The PDK used here is ASAP7 with modified .lib files: the timing, capacitance and power values were changed, while the .lef, .gds and wire RC files are unchanged. All results below are for the modified .lib, and differ from what the original PDK gives.

<file path="config.mk">
export PLATFORM = asap7
export DESIGN_NAME = operand_sequencer
export DESIGN_NICKNAME = d
export VERILOG_FILES = /design/src/rtl/opseq_pkg.sv /design/src/rtl/btn_debounce.sv /design/src/rtl/operand_sequencer.sv
export SDC_FILE = /design/constraint.sdc
export NUM_CORES = 1
export LEC_CHECK = 0
export BUFFER_PORTS_ARGS = -buffer_cell BUFx2_ASAP7_75t_R
export CORE_UTILIZATION = 50
export CORNER = TC
export CTS_CLUSTER_DIAMETER = 25
export DETAILED_ROUTE_END_ITERATION = 6
export HOLD_SLACK_MARGIN = 6.0
export PLACE_DENSITY = 0.84
export SYNTH_ARGS = -nofsm -noshare
export SYNTH_HDL_FRONTEND = slang
export SYNTH_SLANG_ARGS = --single-unit
export TC_NLDM_LIB_FILES = /design/modified/asap7sc7p5t_AO_RVT_TT_nldm_211120.lib /design/modified/asap7sc7p5t_INVBUF_RVT_TT_nldm_220122.lib /design/modified/asap7sc7p5t_OA_RVT_TT_nldm_211120.lib /design/modified/asap7sc7p5t_SIMPLE_RVT_TT_nldm_211120.lib /design/modified/asap7sc7p5t_SEQ_RVT_TT_nldm_220123.lib
</file>
<file path="constraint.sdc">
# times in ps, capacitances in fF
create_clock -name clk -period 745 [get_ports clk]
set_input_delay 111.75 -clock clk [delete_from_list [all_inputs] [get_ports clk]]
set_output_delay 111.75 -clock clk [all_outputs]
set_load 2 [all_outputs]
</file>
<file path="src/rtl/opseq_pkg.sv">
// Shared types for the operand sequencer:
// FSM state codes, operand registers, debounce default.
package opseq_pkg;

  localparam int DEB_DEFAULT = 16;

  typedef enum logic [1:0] {
    S_A    = 2'd0,
    S_B    = 2'd1,
    S_ADD  = 2'd2,
    S_SHOW = 2'd3
  } state_t;

  typedef struct packed {
    logic [3:0] a;
    logic [3:0] b;
    logic       ci;
    logic [4:0] res;
  } opregs_t;

endpackage

</file>
<file path="src/rtl/btn_debounce.sv">
// Two-flop synchronizer, stable-count debouncer
// and rising-edge pulse for one raw button.
module btn_debounce
  import opseq_pkg::*;
#(
  parameter int DEB_CYCLES = DEB_DEFAULT
) (
  input  logic clk,
  input  logic rst_n,
  input  logic btn,
  output logic rise
);

  localparam int CW = $clog2(DEB_CYCLES + 1);
  localparam logic [CW-1:0] LAST = CW'(DEB_CYCLES - 1);

  logic          s1;
  logic          s2;
  logic          lvl;
  logic [CW-1:0] cnt;

  // rise is registered on the same edge the level flips
  always_ff @(posedge clk) begin
    if (!rst_n) begin
      s1   <= 1'b0;
      s2   <= 1'b0;
      lvl  <= 1'b0;
      cnt  <= '0;
      rise <= 1'b0;
    end else begin
      s1   <= btn;
      s2   <= s1;
      rise <= 1'b0;
      if (s2 == lvl) begin
        cnt <= '0;
      end else if (cnt == LAST) begin
        cnt  <= '0;
        lvl  <= s2;
        rise <= s2;
      end else begin
        cnt <= cnt + 1'b1;
      end
    end
  end

endmodule

</file>
<file path="src/rtl/operand_sequencer.sv">
// Operand entry FSM for a 4-bit adder: capture A, B/ci,
// register the sum and show it on the LEDs.
module operand_sequencer
  import opseq_pkg::*;
#(
  parameter int DEB_CYCLES = DEB_DEFAULT
) (
  input  logic       clk,
  input  logic       rst_n,
  input  logic [3:0] sw,
  input  logic       ci_sw,
  input  logic       btn0,
  input  logic       btn1,
  output logic [3:0] a,
  output logic [3:0] b,
  output logic       ci,
  input  logic [4:0] sum_in,
  output logic [4:0] ld,
  output logic [1:0] st
);

  state_t  state;
  state_t  state_n;
  opregs_t ops;
  opregs_t ops_n;
  logic    enter;
  logic    c1;
  logic    clr;

  btn_debounce #(
    .DEB_CYCLES(DEB_CYCLES)
  ) u_btn0 (
    .clk  (clk),
    .rst_n(rst_n),
    .btn  (btn0),
    .rise (enter)
  );

  // clear is a level, synchronized only
  always_ff @(posedge clk) begin
    if (!rst_n) begin
      c1  <= 1'b0;
      clr <= 1'b0;
    end else begin
      c1  <= btn1;
      clr <= c1;
    end
  end

  always_comb begin
    state_n = state;
    ops_n   = ops;
    unique case (state)
      S_A: begin
        if (enter) begin
          ops_n.a = sw;
          state_n = S_B;
        end
      end
      S_B: begin
        if (enter) begin
          ops_n.b  = sw;
          ops_n.ci = ci_sw;
          state_n  = S_ADD;
        end
      end
      S_ADD: begin
        ops_n.res = sum_in;
        state_n   = S_SHOW;
      end
      S_SHOW: begin
        if (enter) state_n = S_A;
      end
      default: state_n = S_A;
    endcase
    if (clr) begin
      state_n = S_A;
      ops_n   = '0;
    end
  end

  always_ff @(posedge clk) begin
    if (!rst_n) begin
      state <= S_A;
      ops   <= '0;
    end else begin
      state <= state_n;
      ops   <= ops_n;
    end
  end

  always_comb begin
    ld = ops.res;
    unique case (state)
      S_A, S_B: ld = {1'b0, sw};
      default:  ld = ops.res;
    endcase
  end

  assign a  = ops.a;
  assign b  = ops.b;
  assign ci = ops.ci;
  assign st = state;

endmodule

</file>
<file path="asap7_excerpts/config.mk">
# From asap7/config.mk (excerpt)
# The design's config.mk overrides what is set with ?=.
export DONT_USE_CELLS          = *x1p*_ASAP7* *xp*_ASAP7*
export DONT_USE_CELLS          += SDF* ICG*
export IO_PLACER_H             ?= M4
export IO_PLACER_V             ?= M5
export MIN_ROUTING_LAYER       ?= M2
export MIN_CLK_ROUTING_LAYER   ?= M4
export MAX_ROUTING_LAYER       ?= M7
</file>
<file path="asap7_excerpts/tech.lef">
# From asap7/lef/asap7_tech_1x_201209.lef (excerpt)
LAYER M1
  TYPE ROUTING ;
  DIRECTION VERTICAL ;
  PITCH 0.036 ;
  WIDTH 0.018 ;
END M1
LAYER M2
  TYPE ROUTING ;
  DIRECTION HORIZONTAL ;
  WIDTH 0.018 ;
  PITCH 0.045 0.036 ;
END M2
LAYER M3
  TYPE ROUTING ;
  DIRECTION VERTICAL ;
  PITCH 0.036 ;
  WIDTH 0.018 ;
END M3
LAYER M4
  TYPE ROUTING ;
  DIRECTION HORIZONTAL ;
  PITCH 0.048 ;
  WIDTH 0.024 ;
END M4
LAYER M5
  TYPE ROUTING ;
  DIRECTION VERTICAL ;
  PITCH 0.048 ;
  WIDTH 0.024 ;
END M5
LAYER M6
  TYPE ROUTING ;
  DIRECTION HORIZONTAL ;
  PITCH 0.064 ;
  WIDTH 0.032 ;
END M6
LAYER M7
  TYPE ROUTING ;
  DIRECTION VERTICAL ;
  PITCH 0.064 ;
  WIDTH 0.032 ;
  TYPE ROUTING ;
  DIRECTION VERTICAL ;
END M7
# From asap7/lef/asap7sc7p5t_28_R_1x_220121a.lef (excerpt)
SITE asap7sc7p5t
  CLASS CORE ;
  SIZE 0.054 BY 0.270 ;
END asap7sc7p5t
</file>
<file path="asap7_excerpts/setRC.tcl">
# From asap7/setRC.tcl (excerpt)
# kohm/um and fF/um, for estimates until the routed wires are extracted.
set_layer_rc -layer M2 -resistance 4.62311E-02 -capacitance 1.84542E-01
set_layer_rc -layer M3 -resistance 3.63251E-02 -capacitance 1.53955E-01
set_layer_rc -layer M4 -resistance 2.03083E-02 -capacitance 1.89434E-01
set_layer_rc -layer M5 -resistance 1.93005E-02 -capacitance 1.71593E-01
set_layer_rc -layer M6 -resistance 1.18619E-02 -capacitance 1.76146E-01
set_layer_rc -layer M7 -resistance 1.25311E-02 -capacitance 1.47030E-01
set_wire_rc -signal -resistance 3.23151E-02 -capacitance 1.73323E-01
set_wire_rc -clock -resistance 5.13971E-02 -capacitance 1.44549E-01
</file>
<file path="asap7_excerpts/modified/cells.lib">
/* modified .lib (not the original values) */
/* Excerpt of the modified library that the flow read. It holds, for a selection of cell families,
   the type with the most instances after synthesis of run 1. Some cells of the worst setup path
   after layout of run 1 are included. Some of that path's arcs have their delay table, with only
   the index points near the path's slews and loads. Where several tables fit an arc's edges, the
   slowest sets its delay; tables that set no delay on this path are left out. The other tables are
   samples, cut to their first index points. All files have the units and conditions of the first.
   Other cells, attributes and tables are omitted. */
/* /design/modified/asap7sc7p5t_AO_RVT_TT_nldm_211120.lib (modified) */
library (asap7sc7p5t_AO_RVT_TT_nldm_211120) {
  delay_model : table_lookup;
  capacitive_load_unit (1,ff);
  leakage_power_unit : "1pW";
  time_unit : "1ps";
  voltage_unit : "1V";
  nom_voltage : 0.7;
  lu_table_template (delay_template_7x7_x1) {
    variable_1 : input_net_transition;
    variable_2 : total_output_net_capacitance;
  }
  cell (AO21x1_ASAP7_75t_R) {
    area : 0.08748;
    leakage_power () {
      value : 152.88;
    }
    pin (Y) {
      direction : output;
      function : "(A1 * A2) + (B)";
      max_capacitance : 46.08;
      timing () {
        related_pin : "A1";
        timing_sense : positive_unate;
        timing_type : combinational;
        cell_rise (delay_template_7x7_x1) {
          index_1 ("5, 10");
          index_2 ("0.72, 1.44");
          values ( \
            "19.8576, 23.7552", \
            "21.1771, 25.0728" \
          );
        }
      }
    }
    pin (A1) {
      direction : input;
      capacitance : 0.689471;
    }
    pin (A2) {
      direction : input;
      capacitance : 0.706825;
    }
    pin (B) {
      direction : input;
      capacitance : 0.707714;
    }
  }
}
/* /design/modified/asap7sc7p5t_INVBUF_RVT_TT_nldm_220122.lib (modified) */
library (asap7sc7p5t_INVBUF_RVT_TT_nldm_211120) {
  lu_table_template (delay_template_7x7_x1) {
    variable_1 : input_net_transition;
    variable_2 : total_output_net_capacitance;
  }
  power_lut_template (power_template_7x7_x1) {
    variable_1 : input_transition_time;
    variable_2 : total_output_net_capacitance;
  }
  cell (BUFx2_ASAP7_75t_R) {
    area : 0.0729;
    leakage_power () {
      value : 141.883;
    }
    pin (Y) {
      direction : output;
      function : "A";
      max_capacitance : 92.16;
      timing () {
        related_pin : "A";
        timing_sense : positive_unate;
        timing_type : combinational;
        cell_rise (delay_template_7x7_x1) {
          index_1 ("10, 20, 40");
          index_2 ("1.44, 2.88");
          values ( \
            "26.5135, 31.1126", \
            "31.0908, 35.721", \
            "38.6807, 43.456" \
          );
        }
      }
    }
    pin (A) {
      direction : input;
      capacitance : 0.635792;
    }
  }
  cell (INVx1_ASAP7_75t_R) {
    area : 0.04374;
    leakage_power () {
      value : 53.7167;
    }
    pin (Y) {
      direction : output;
      function : "!A";
      max_capacitance : 46.08;
      timing () {
        related_pin : "A";
        timing_sense : negative_unate;
        timing_type : combinational;
        cell_fall (delay_template_7x7_x1) {
          index_1 ("80, 160");
          index_2 ("5.76, 11.52");
          values ( \
            "53.271, 76.8809", \
            "72.013, 104.106" \
          );
        }
      }
      internal_power () {
        related_pin : "A";
        rise_power (power_template_7x7_x1) {
          index_1 ("5, 10, 20");
          index_2 ("0.72, 1.44, 2.88");
          values ( \
            "0.0984766, 0.101053, 0.102794", \
            "0.094152, 0.0965828, 0.0973272", \
            "0.0926356, 0.0941722, 0.0972267" \
          );
        }
      }
    }
    pin (A) {
      direction : input;
      capacitance : 0.669522;
    }
  }
}
/* /design/modified/asap7sc7p5t_OA_RVT_TT_nldm_211120.lib (modified) */
library (asap7sc7p5t_OA_RVT_TT_nldm_211120) {
  lu_table_template (delay_template_7x7_x1) {
    variable_1 : input_net_transition;
    variable_2 : total_output_net_capacitance;
  }
  power_lut_template (power_template_7x7_x1) {
    variable_1 : input_transition_time;
    variable_2 : total_output_net_capacitance;
  }
  cell (OA211x2_ASAP7_75t_R) {
    area : 0.11664;
    leakage_power () {
      value : 167.953;
    }
    pin (Y) {
      direction : output;
      function : "(A1 * B * C) + (A2 * B * C)";
      max_capacitance : 92.16;
      internal_power () {
        related_pin : "C";
        when : "(!A1 * A2 * B)";
        rise_power (power_template_7x7_x1) {
          index_1 ("5, 10, 20");
          index_2 ("1.44, 2.88");
          values ( \
            "0.144136, 0.148871", \
            "0.142627, 0.147468", \
            "0.141551, 0.146021" \
          );
        }
      }
    }
    pin (A1) {
      direction : input;
      capacitance : 0.571068;
    }
    pin (A2) {
      direction : input;
      capacitance : 0.604782;
    }
    pin (B) {
      direction : input;
      capacitance : 0.46076;
    }
    pin (C) {
      direction : input;
      capacitance : 0.473211;
    }
  }
  cell (OA21x2_ASAP7_75t_R) {
    area : 0.10206;
    pin (Y) {
      direction : output;
      function : "(A1 * B) + (A2 * B)";
      max_capacitance : 92.16;
      timing () {
        related_pin : "B";
        timing_sense : positive_unate;
        timing_type : combinational;
        when : "(A1 * !A2)";
        cell_rise (delay_template_7x7_x1) {
          index_1 ("10, 20, 40");
          index_2 ("1.44, 2.88");
          values ( \
            "30.2856, 35.1379", \
            "33.3068, 38.1513", \
            "38.6697, 43.5731" \
          );
        }
      }
    }
    pin (A1) {
      direction : input;
      capacitance : 0.64898;
    }
    pin (A2) {
      direction : input;
      capacitance : 0.684322;
    }
    pin (B) {
      direction : input;
      capacitance : 0.670005;
    }
  }
}
/* /design/modified/asap7sc7p5t_SIMPLE_RVT_TT_nldm_211120.lib (modified) */
library (asap7sc7p5t_SIMPLE_RVT_TT_nldm_211120) {
  lu_table_template (delay_template_7x7_x1) {
    variable_1 : input_net_transition;
    variable_2 : total_output_net_capacitance;
  }
  cell (AND2x2_ASAP7_75t_R) {
    area : 0.08748;
    leakage_power () {
      value : 181.241;
    }
    pin (Y) {
      direction : output;
      function : "(A * B)";
      max_capacitance : 92.16;
      timing () {
        related_pin : "A";
        timing_sense : positive_unate;
        timing_type : combinational;
        cell_rise (delay_template_7x7_x1) {
          index_1 ("5, 10");
          index_2 ("1.44, 2.88, 5.76");
          values ( \
            "25.7043, 30.4441, 38.6792", \
            "27.3066, 32.0321, 40.2989" \
          );
        }
      }
    }
    pin (A) {
      direction : input;
      capacitance : 0.512326;
    }
    pin (B) {
      direction : input;
      capacitance : 0.557901;
    }
  }
  cell (NAND2x1_ASAP7_75t_R) {
    area : 0.08748;
    leakage_power () {
      value : 112.22;
    }
    pin (Y) {
      direction : output;
      function : "(!A) + (!B)";
      max_capacitance : 46.08;
      timing () {
        related_pin : "A";
        timing_sense : negative_unate;
        timing_type : combinational;
        cell_rise (delay_template_7x7_x1) {
          index_1 ("80, 160");
          index_2 ("0.72, 1.44");
          values ( \
            "34.1537, 40.7716", \
            "47.3068, 56.3388" \
          );
        }
      }
    }
    pin (A) {
      direction : input;
      capacitance : 0.851557;
    }
    pin (B) {
      direction : input;
      capacitance : 0.851685;
    }
  }
  cell (NOR2x1_ASAP7_75t_R) {
    area : 0.08748;
    leakage_power () {
      value : 100.117;
    }
    pin (Y) {
      direction : output;
      function : "(!A * !B)";
      max_capacitance : 46.08;
      timing () {
        related_pin : "A";
        timing_sense : negative_unate;
        timing_type : combinational;
        cell_rise (delay_template_7x7_x1) {
          index_1 ("5, 10");
          index_2 ("0.72, 1.44, 2.88");
          values ( \
            "11.6802, 15.211, 22.1669", \
            "13.5724, 17.1312, 24.1233" \
          );
        }
      }
    }
    pin (A) {
      direction : input;
      capacitance : 1.19162;
    }
    pin (B) {
      direction : input;
      capacitance : 1.21044;
    }
  }
  cell (OR3x1_ASAP7_75t_R) {
    area : 0.08748;
    leakage_power () {
      value : 105.702;
    }
    pin (Y) {
      direction : output;
      function : "(A) + (B) + (C)";
      max_capacitance : 46.08;
      timing () {
        related_pin : "A";
        timing_sense : positive_unate;
        timing_type : combinational;
        cell_rise (delay_template_7x7_x1) {
          index_1 ("5, 10");
          index_2 ("0.72, 1.44, 2.88");
          values ( \
            "26.7424, 32.8936, 44.5832", \
            "30.1106, 36.2501, 47.9582" \
          );
        }
      }
    }
    pin (A) {
      direction : input;
      capacitance : 0.532358;
    }
    pin (B) {
      direction : input;
      capacitance : 0.497756;
    }
    pin (C) {
      direction : input;
      capacitance : 0.498013;
    }
  }
  cell (XOR2x2_ASAP7_75t_R) {
    area : 0.16038;
    leakage_power () {
      value : 222.544;
    }
    pin (Y) {
      direction : output;
      function : "(A * !B) + (!A * B)";
      max_capacitance : 92.16;
      timing () {
        related_pin : "A";
        timing_sense : positive_unate;
        timing_type : combinational;
        when : "!B";
        cell_rise (delay_template_7x7_x1) {
          index_1 ("5, 10, 20");
          index_2 ("1.44, 2.88, 5.76");
          values ( \
            "35.3879, 41.3895, 51.6753", \
            "37.2411, 43.2386, 53.5242", \
            "40.6773, 46.6468, 56.8966" \
          );
        }
      }
    }
    pin (A) {
      direction : input;
      capacitance : 0.95767;
    }
    pin (B) {
      direction : input;
      capacitance : 1.01091;
    }
  }
}
/* /design/modified/asap7sc7p5t_SEQ_RVT_TT_nldm_220123.lib (modified) */
library (asap7sc7p5t_SEQ_RVT_TT_nldm_220123) {
  lu_table_template (delay_template_7x7) {
    variable_1 : input_net_transition;
    variable_2 : total_output_net_capacitance;
  }
  power_lut_template (passive_power_template_7x1) {
    variable_1 : input_transition_time;
  }
  cell (DFFHQNx1_ASAP7_75t_R) {
    area : 0.2916;
    leakage_power () {
      value : 179.195;
    }
    pin (QN) {
      direction : output;
      function : "IQN";
      max_capacitance : 46.08;
      timing () {
        related_pin : "CLK";
        timing_sense : non_unate;
        timing_type : rising_edge;
        cell_rise (delay_template_7x7) {
          index_1 ("40, 80, 160");
          index_2 ("11.52, 23.04");
          values ( \
            "139.16, 198.487", \
            "148.821, 208.152", \
            "161.98, 221.342" \
          );
        }
      }
    }
    pin (CLK) {
      direction : input;
      capacitance : 0.569683;
      internal_power () {
        when : "(!D * !QN)";
        fall_power (passive_power_template_7x1) {
          index_1 ("5, 10, 20");
          values ( \
            "0.327087, 0.325131, 0.321768" \
          );
        }
      }
    }
    pin (D) {
      direction : input;
      capacitance : 0.670586;
    }
    ff (IQN,IQNN) {
      clocked_on : "CLK";
      next_state : "!D";
    }
  }
}
</file>
# results with the modified .lib
# The excerpt's cells in the synthesized netlist of run 1
synth_cells_by_type:
  columns: ["cell_type", "count", "total_area_um2"]
  rows:
  - ["DFFHQNx1", 27, 7.873]
  - ["INVx1", 23, 1.006]
  - ["OA211x2", 15, 1.750]
  - ["OR3x1", 11, 0.962]
  - ["BUFx2", 10, 0.729]
  - ["AND2x2", 8, 0.700]
  - ["NAND2x1", 7, 0.612]
  - ["AO21x1", 5, 0.437]
  - ["OA21x2", 4, 0.408]
  - ["NOR2x1", 3, 0.262]
  - ["XOR2x2", 2, 0.321]
  - ["other types (6)", 11, 1.166]
  - ["total", 126, 16.228]

# Cell delays on the worst setup path of the routed design of run 1
# Loads are pin plus wire capacitance. Wire resistance can move a delay away from a plain table lookup.
layout_launch:
  path_kind: "register to output"
  launch_clock_arrival_ps: 78.3
layout_path_arcs:
  columns: ["cell_type", "arc", "edge_in_out", "input_wire_delay_ps", "input_transition_ps", "load_cap_fF", "cell_delay_ps"]
  rows:
  - ["DFFHQNx1", "CLK -> QN", "rise -> rise", 0.0, 75.0, 12.17, 150.5]
  - ["INVx1", "A -> Y", "rise -> fall", 0.9, 154.6, 7.99, 82.6]
  - ["NAND2x1", "A -> Y", "fall -> rise", 0.8, 103.1, 0.90, 39.8]
  - ["OA21x2", "B -> Y", "rise -> rise", 0.1, 39.5, 0.65, 35.8]
  - ["BUFx2", "A -> Y", "rise -> rise", 0.0, 15.6, 2.21, 31.5]
layout_capture:
  arrival_time_ps: 420.6
  t_required_ps: 633.2
  slack_ps: 212.7

# results with the modified .lib
==> impl_metrics.env, run 1 <==
export IMPL_status="finished clean"
export IMPL_crit_required_ps=633
export IMPL_worstHoldStart="btn1"
export IMPL_hold_viol_final=0
export IMPL_ioPinCount=30
export IMPL_r2r_start="st[1]"
export IMPL_cts_made_buffers=3
export IMPL_finalCritPeriodShare=0.715
export IMPL_htreeDepth=1
export IMPL_coreArea_um2=30.6
export IMPL_yosysSeqAreaShare=0.485
export IMPL_synthesis_nets=140
export IMPL_clock_skew_ps=9.24
export IMPL_ys_seq_elements=27
export IMPL_placementRows=20
export IMPL_worstPathMaxFanout=15
export IMPL_grt_start_max_net_pins=17
export IMPL_leakagePower_nw=18.5
export IMPL_vias_per_cell=5.73
export IMPL_cts_setup_buffers=0
export IMPL_use_m3=0.120
export IMPL_yosysUniqueCellTypes=17
export IMPL_start_kind="flip-flop"
export IMPL_cts_tree="done"
export IMPL_grt_overflow=0
export IMPL_insertion_delay_ps=80
export IMPL_die_area_um2=59.2
export IMPL_final_net_count=164
export IMPL_drt_iter0_drc=45
export IMPL_syn_avg_cell_area_um2=0.129
export IMPL_grt_pass1_vias=1103
export IMPL_yosys_warnings=1
export IMPL_antennaDiodeCount=0
export IMPL_fmaxAchievable_ghz=1.88
export IMPL_yosysMostFrequentCell="DFFHQNx1"
export IMPL_die_w_um=7.70
export IMPL_rsz0062_at_grt="false"
export IMPL_slew_violations=0
export IMPL_top_usage_layer="M3"
export IMPL_wl_m3_um=124
export IMPL_dr_pass1_iters=2
export IMPL_place_area_um2=18.8
export IMPL_min_period_ps=532
export IMPL_tightestPinTransition_ps=155
export IMPL_grt_m4_usage=0.0219
export IMPL_grtUsagem2=0.105
export IMPL_clk_pin_slew_ps=75
export IMPL_synthToLayoutAreaGrowth_pct=19.8
export IMPL_drv_cap=0
export IMPL_synth_largest_area_cell="DFFHQNx1"
export IMPL_synth_top_area_share=0.485
export IMPL_grt_pass1_wl_um=434
export IMPL_ys_flop_type="DFFHQNx1"
export IMPL_startpoint="st[1]"
export IMPL_ff2ff_setup_slack_ps=402
export IMPL_hold_buffers=0
export IMPL_cts_sinks=27
export IMPL_powerDensity_nw_per_um2=3040
export IMPL_gp_congestion=0.483
export IMPL_cp_data_arrival_time_ps=421
export IMPL_crit_path_end_kind="primary output"
export IMPL_ys_top_cells_by_count="DFFHQNx1 (27), INVx1 (23), OA211x2 (15), OR3x1 (11), BUFx2 (10)"
export IMPL_synthTopCellsByArea="DFFHQNx1 (49%), OA211x2 (11%), INVx1 (6.2%)"
export IMPL_drt_m2_wl_um=95
export IMPL_async_flop_share=0
export IMPL_track_usage=0.0552
export IMPL_start_util=0.530
export IMPL_setup_viol=0
export IMPL_drc_errors=0
export IMPL_fin_tns_setup_ps=0
export IMPL_clock_root_buffer="BUFx2"
export IMPL_drt_wirelength_per_cell_um=1.34
export IMPL_drtAntennaViolNets=0
export IMPL_die_h_um=7.70
export IMPL_io_buffers=29
export IMPL_slew_limit_headroom=0.517
export IMPL_crit_type="flip-flop to primary output"
export IMPL_synthCells=126
export IMPL_drt_total_wl_um=254
export IMPL_synth_area_um2=16.2
export IMPL_peakVddDrop_mv=2.09
export IMPL_vias=1083
export IMPL_dp_hpwl_um=204
export IMPL_m4_length_um=22
export IMPL_drive_above_1_share=0.436
export IMPL_cts_resized=0
export IMPL_hp_class="input port to flip-flop"
export IMPL_finalInstanceArea_um2=19.4
export IMPL_clk_path_buf_depth=2
## cells in the final DEF, fill, tap and decap left out, types with 2 or more instances in the layout
master and n:
AND2x2 8, AND3x1 5, AO21x1 5, BUFx2 32
DFFHQNx1 27, INVx1 23, NAND2x1 7, NOR2x1 3
OA211x2 15, OA21x2 4, OAI21x1 2, OR3x1 11
XOR2x2 2
## registers in the layout, indices dropped and copies added, names as in the netlist, 2 cells and up
| register | cells |
|---|---|
| a | 4 |
| b | 4 |
| u_btn0.cnt | 5 |
| ops | 5 |
| st | 2 |
## metrics by stage
| stage | setup slack, ps | power, mW | cells | util | hold slack (ps) |
|---|---|---|---|---|---|
| 4_1_cts | 211 | 0.0594 | 189 | 0.635 | 43.3 |
| 3_3_place_gp | 325 | 0.0290 | 185 | 0.613 | 81.2 |
| 3_5_place_dp | 317 | 0.0290 | 185 | 0.613 | 82.4 |
| 6_report | 213 | 0.0592 | 189 | 0.635 | 44.7 |
| 5_1_grt | 190 | 0.0609 | 189 | 0.635 | 39.4 |
| 2_1_floorplan | 427 | 0.0271 | 126 | - | 79.1 |
## worst max-delay path, stage by stage (launching register included)
cell and delay [ps]:
DFFHQNx1 151, INVx1 83, NAND2x1 40, OA21x2 36
BUFx2 31
## metal layers
layer	vias to the layer above	part of all wire
M1	453	-
M2	559	0.37
M3	55	0.49
M4	16	0.087
M5	0	0.043
M6	0	0
M7	-	0
## layout make-up
cell class                      count  area, um^2
Tap cell                           40        1.17
Fill cell                         157        11.2
Clock buffer                        4       0.656
Multi-Input combinational cell     66        6.62
Timing Repair Buffer               29        2.11
Inverter                           23        1.01
Sequential cell                    27        7.87
## cells by family (layout without fill, tap and decap cells)
| family | count (synthesis) | count (layout) | synth area share |
|---|---|---|---|
| xor+xnor | 3 | 3 | 0.0296 |
| compound gates | 26 | 26 | 0.174 |
| flops | 27 | 27 | 0.485 |
| buf+inv | 33 | 56 | 0.107 |
| simple gates | 37 | 37 | 0.204 |
## power by group
part           switching (mW)  total [mW]  internal [mW]
registers            0.000188      0.0246         0.0244
clock network          0.0155      0.0312         0.0157
logic                 0.00174     0.00332        0.00157
## path summary, 6_finish.rpt
kind                            endpoint  cells past startpoint
worst max register to register    ops[4]                      3
worst min register to register       clr                      2
worst min-delay path                  c1                      2
worst max-delay path               ld[1]                      4
(Power assumes the default switching activity.)
==> inputs of run 2 (changes only) <==
--- a/config.mk
+++ b/config.mk
@@ -6,7 +6,7 @@
 export NUM_CORES = 1
 export LEC_CHECK = 0
 export BUFFER_PORTS_ARGS = -buffer_cell BUFx2_ASAP7_75t_R
-export CORE_UTILIZATION = 50
+export CORE_UTILIZATION = 48
 export CORNER = TC
 export CTS_CLUSTER_DIAMETER = 25
 export DETAILED_ROUTE_END_ITERATION = 6
==> constraint.sdc (replaced) <==
# times in ps, capacitances in fF
create_clock -name clk -period 440 [get_ports clk]
set_input_delay 66 -clock clk [delete_from_list [all_inputs] [get_ports clk]]
set_output_delay 66 -clock clk [all_outputs]
set_load 2 [all_outputs]
# results with the modified .lib
==> impl_metrics.env, run 2 (synthesized netlist as in run 1, its figures left out) <==
export IMPL_status="finished clean"
export IMPL_ioPinCount=30
export IMPL_antennaDiodeCount=0
export IMPL_htreeDepth=1
export IMPL_synthToLayoutAreaGrowth_pct=21.6
export IMPL_start_kind="flip-flop"
export IMPL_grt_pass1_wl_um=422
export IMPL_clock_root_buffer="BUFx2"
export IMPL_powerDensity_nw_per_um2=5040
export IMPL_rsz0062_at_grt="false"
export IMPL_grt_overflow=0
export IMPL_reg_top3="ops: 5 flops, u_btn0.cnt: 5 flops"
export IMPL_crit_required_ps=374
export IMPL_cts_setup_buffers=0
export IMPL_crit_type="flip-flop to primary output"
export IMPL_mostFrequentLayoutCells="BUFx2 (34), DFFHQNx1 (27), INVx1 (23)"
export IMPL_coreArea_um2=32.8
export IMPL_die_h_um=7.81
export IMPL_cts_sinks=27
export IMPL_finalCritPeriodShare=0.962
export IMPL_slew_limit_headroom=0.710
export IMPL_track_usage=0.0546
export IMPL_cp_data_arrival_time_ps=357
export IMPL_crit_path_end_kind="primary output"
export IMPL_gp_congestion=0.481
export IMPL_hp_class="input port to flip-flop"
export IMPL_worstPathMaxFanout=10
export IMPL_die_w_um=7.81
export IMPL_final_net_count=167
export IMPL_drive_above_1_share=0.447
export IMPL_start_util=0.495
export IMPL_leakagePower_nw=18.9
export IMPL_setup_viol=0
export IMPL_cts_made_buffers=3
export IMPL_clk_pin_slew_ps=75
export IMPL_grt_start_max_net_pins=17
export IMPL_fmaxAchievable_ghz=2.36
export IMPL_peakVddDrop_mv=3.18
export IMPL_cts_tree="done"
export IMPL_cp_slowest_cell="DFFHQNx1"
export IMPL_dp_hpwl_um=200
export IMPL_die_area_um2=61.1
export IMPL_slew_violations=0
export IMPL_tightestPinTransition_ps=92.8
export IMPL_slowest_delay_ps=116
export IMPL_place_area_um2=18.9
export IMPL_vias=1102
export IMPL_placementRows=21
export IMPL_clock_skew_ps=8.91
export IMPL_drv_cap=0
export IMPL_fin_util=0.602
export IMPL_cp_cell_sequence="INVx1 > NAND2x1 > OA21x2 > BUFx2"
export IMPL_io_buffers=29
export IMPL_nFillCells=179
export IMPL_finalPower_mw=0.0995
export IMPL_vias_per_cell=5.68
export IMPL_drtAntennaViolNets=0
export IMPL_insertion_delay_ps=79
export IMPL_dr_pass1_iters=2
export IMPL_min_period_ps=423
export IMPL_fin_tns_setup_ps=0
export IMPL_grt_pass1_vias=1037
export IMPL_drt_total_wl_um=246
export IMPL_layout_commonest_cell="BUFx2"
export IMPL_drt_wirelength_per_cell_um=1.27
export IMPL_hold_viol_final=0
export IMPL_clk_path_buf_depth=2
export IMPL_drc_errors=0
export IMPL_finalInstanceArea_um2=19.7
export IMPL_drt_iter0_drc=17
[run 2: final timing paths]
kind	from	end	slack, ps	cells past startpoint
hold reg to reg	u_btn0.cnt[4]	u_btn0.rise	78	1
hold / removal	ci_sw	ci	15	2
setup / recovery	st[1]	ld[1]	17	4
setup reg to reg	u_btn0.cnt[0]	u_btn0.lvl	115	3
[run 2: cell type report]
type	count	area [um^2]	area share
sequential	27	7.87	0.399
multi-input combinational	66	6.62	0.336
timing repair buffer	32	2.35	0.119
tap	42	1.22	0.0621
inverter	23	1.01	0.0510
clock buffer	4	0.656	0.0333
[run 2: power breakdown]
group	internal [mW]	leakage (nW)	switching, mW
registers	0.0414	4.63	0.000313
clock network	0.0264	0.958	0.0254
logic	0.00286	13.3	0.00304
[run 2: worst max-delay path: cells and delay by family (launching register included)]
family	cells	cell delay, ps
compound gates	1	35
buf+inv	2	92
flops	1	116
simple gates	1	35
[run 2: through the flow]
stage                     setup WS [ps]  hold WS [ps]  instances
after detailed placement            117          80.1        188
after global placement              123          79.2        188
after global routing             0.0856          9.27        194
after floorplan                     131          69.7        126
after CTS                          14.5          13.4        194
final                              16.8          15.0        194
[run 2: metal layers]
layer | global-route usage | routed length (um)
M2 | 0.114 | 94
M3 | 0.107 | 117
M4 | 0.0250 | 24
M5 | 0.0238 | 9
M6 | 0 | 0
M7 | 0 | 0
[run 2: timing repair]
| action | CTS | global route |
|---|---|---|
| resized for setup | 0 | 0 |
| hold endpoints to repair | 2 | 0 |
| hold buffers | 2 | 0 |
==> inputs of run 3 (changes only) <==
--- a/config.mk
+++ b/config.mk
@@ -6,7 +6,8 @@
 export NUM_CORES = 1
 export LEC_CHECK = 0
 export BUFFER_PORTS_ARGS = -buffer_cell BUFx2_ASAP7_75t_R
-export CORE_UTILIZATION = 48
+export CAP_MARGIN = 40
+export CORE_UTILIZATION = 50
 export CORNER = TC
 export CTS_CLUSTER_DIAMETER = 25
 export DETAILED_ROUTE_END_ITERATION = 6
==> constraint.sdc (replaced) <==
# times in ps, capacitances in fF
create_clock -name clk -period 410 [get_ports clk]
set_input_delay 61.5 -clock clk [delete_from_list [all_inputs] [get_ports clk]]
set_output_delay 61.5 -clock clk [all_outputs]
set_load 2 [all_outputs]
# results with the modified .lib
==> impl_metrics.env, run 3 (synthesized netlist as in run 1, its figures left out) <==
export IMPL_insertion_delay_ps=81
export IMPL_start_kind="flip-flop"
export IMPL_drt_iter0_drc=32
export IMPL_wl_m3_um=131
export IMPL_drt_m2_wl_um=93
export IMPL_grt_overflow=0
export IMPL_cts_tree="done"
export IMPL_mostFrequentLayoutCells="BUFx2 (35), DFFHQNx1 (26), INVx1 (22)"
export IMPL_clk_path_buf_depth=2
export IMPL_coreArea_um2=30.6
export IMPL_drt_total_wl_um=253
export IMPL_fin_cells=193
export IMPL_fin_tns_setup_ps=0
export IMPL_htreeDepth=1
export IMPL_drt_wirelength_per_cell_um=1.31
export IMPL_dr_pass1_iters=2
export IMPL_worstPathMaxFanout=10
export IMPL_slew_limit_headroom=0.714
export IMPL_setup_viol=0
export IMPL_layout_commonest_cell="BUFx2"
export IMPL_tightestPinTransition_ps=91.6
export IMPL_clock_root_buffer="BUFx2"
export IMPL_grt_start_max_net_pins=17
export IMPL_multiInputGateArea_um2=6.62
export IMPL_min_period_ps=387
export IMPL_clock_skew_ps=10.3
export IMPL_cpLargestDelayFamily="flip-flops"
export IMPL_rsz0062_at_grt="false"
export IMPL_vias=1051
export IMPL_slew_violations=0
export IMPL_nFillCells=153
export IMPL_dp_hpwl_um=205
export IMPL_crit_required_ps=349
export IMPL_cts_sinks=27
export IMPL_status="finished clean"
export IMPL_drv_cap=0
export IMPL_worst_path_buf_inv=2
export IMPL_finalPower_mw=0.107
export IMPL_drive_above_1_share=0.464
export IMPL_die_area_um2=59.2
export IMPL_powerDensity_nw_per_um2=5430
export IMPL_crit_path_end_kind="primary output"
export IMPL_antennaDiodeCount=0
export IMPL_ff_latch_area_um2=7.89
export IMPL_die_h_um=7.70
export IMPL_clk_pin_slew_ps=77
export IMPL_final_net_count=168
export IMPL_hp_class="input port to flip-flop"
export IMPL_leakagePower_nw=19.1
export IMPL_grt_pass1_wl_um=428
export IMPL_placementRows=20
export IMPL_fmaxAchievable_ghz=2.58
export IMPL_vias_per_cell=5.45
export IMPL_track_usage=0.0561
export IMPL_die_w_um=7.70
export IMPL_io_buffers=29
export IMPL_drtAntennaViolNets=0
export IMPL_cp_cell_sequence="INVx2 > NAND2x1 > OA21x2 > BUFx2"
export IMPL_slowest_delay_ps=116
export IMPL_cp_slowest_cell="DFFHQNx2"
export IMPL_grt_pass1_vias=1049
export IMPL_cts_made_buffers=3
export IMPL_drc_errors=0
export IMPL_ioPinCount=30
export IMPL_hold_viol_final=0
export IMPL_m4_length_um=17
export IMPL_cp_data_arrival_time_ps=326
export IMPL_synthToLayoutAreaGrowth_pct=21.8
export IMPL_peakVddDrop_mv=3.36
export IMPL_dp_cells=186
export IMPL_start_util=0.530
export IMPL_gp_congestion=0.485
export IMPL_finalCritPeriodShare=0.944
export IMPL_fin_util=0.646
export IMPL_crit_type="flip-flop to primary output"
export IMPL_reg_top3="ops: 5 flops, u_btn0.cnt: 5 flops"
run 3: cell count changes in the layout (fill, tap and decap cells not counted):
| cell | before | now |
|---|---|---|
| BUFx2 | 34 | 35 |
| DFFHQNx1 | 27 | 26 |
| DFFHQNx2 | 0 | 1 |
| INVx1 | 23 | 22 |
| INVx2 | 0 | 1 |
run 3: routing by layer:
layer  vias up  part of all wire  global-route usage
M2         529              0.37               0.114
M7           -                 0                   0
M4          20             0.067              0.0198
M3          41              0.52               0.116
M1         461                 -                   -
M6           0                 0                   0
M5           0             0.043              0.0224
run 3: path summary, 6_finish.rpt:
kind                               startpoint          to  slack [ps]  depth (start not counted)
worst max register to register  u_btn0.cnt[0]  u_btn0.lvl          82                          3
worst min register to register             c1         clr          80                          2
worst min-delay path                    rst_n  u_btn0.lvl           8                          2
worst max-delay path                    st[1]       ld[3]          23                          4
run 3: worst reg2reg max path, delay by kind of cell, from the launching register on:
kind             cells  stage delay, ps
and+or+nand+nor      3             231
DFF                  1             107
run 3: layout make-up:
| type | instances | area share |
|---|---|---|
| Sequential cell | 27 | 0.399 |
| Multi-Input combinational cell | 66 | 0.335 |
| Timing Repair Buffer | 33 | 0.122 |
| Tap cell | 40 | 0.0590 |
| Inverter | 23 | 0.0516 |
| Clock buffer | 4 | 0.0332 |
run 3: per-stage QoR:
stage	hold slack [ps]	cell area, um^2	setup slack (ps)
final	7.82	19.8	22.9
after global routing	7.57	19.8	7.25
after CTS	8.52	19.7	21.7
after detailed placement	81.9	18.9	82.2
after global placement	80.4	18.9	89.2
after floorplan	65.2	16.2	101
run 3: what timing repair did:
action,4_1_cts,5_1_grt
setup endpoints to repair,4,0
resized for setup,2,0
setup buffers,0,0
hold endpoints to repair,2,1
hold buffers,2,1
run 3: power by group:
group	internal [mW]	leakage (nW)	total (mW)	switching, mW
logic	0.00318	13.4	0.00649	0.00330
clock network	0.0284	0.958	0.0562	0.0278
registers	0.0444	4.67	0.0448	0.000347
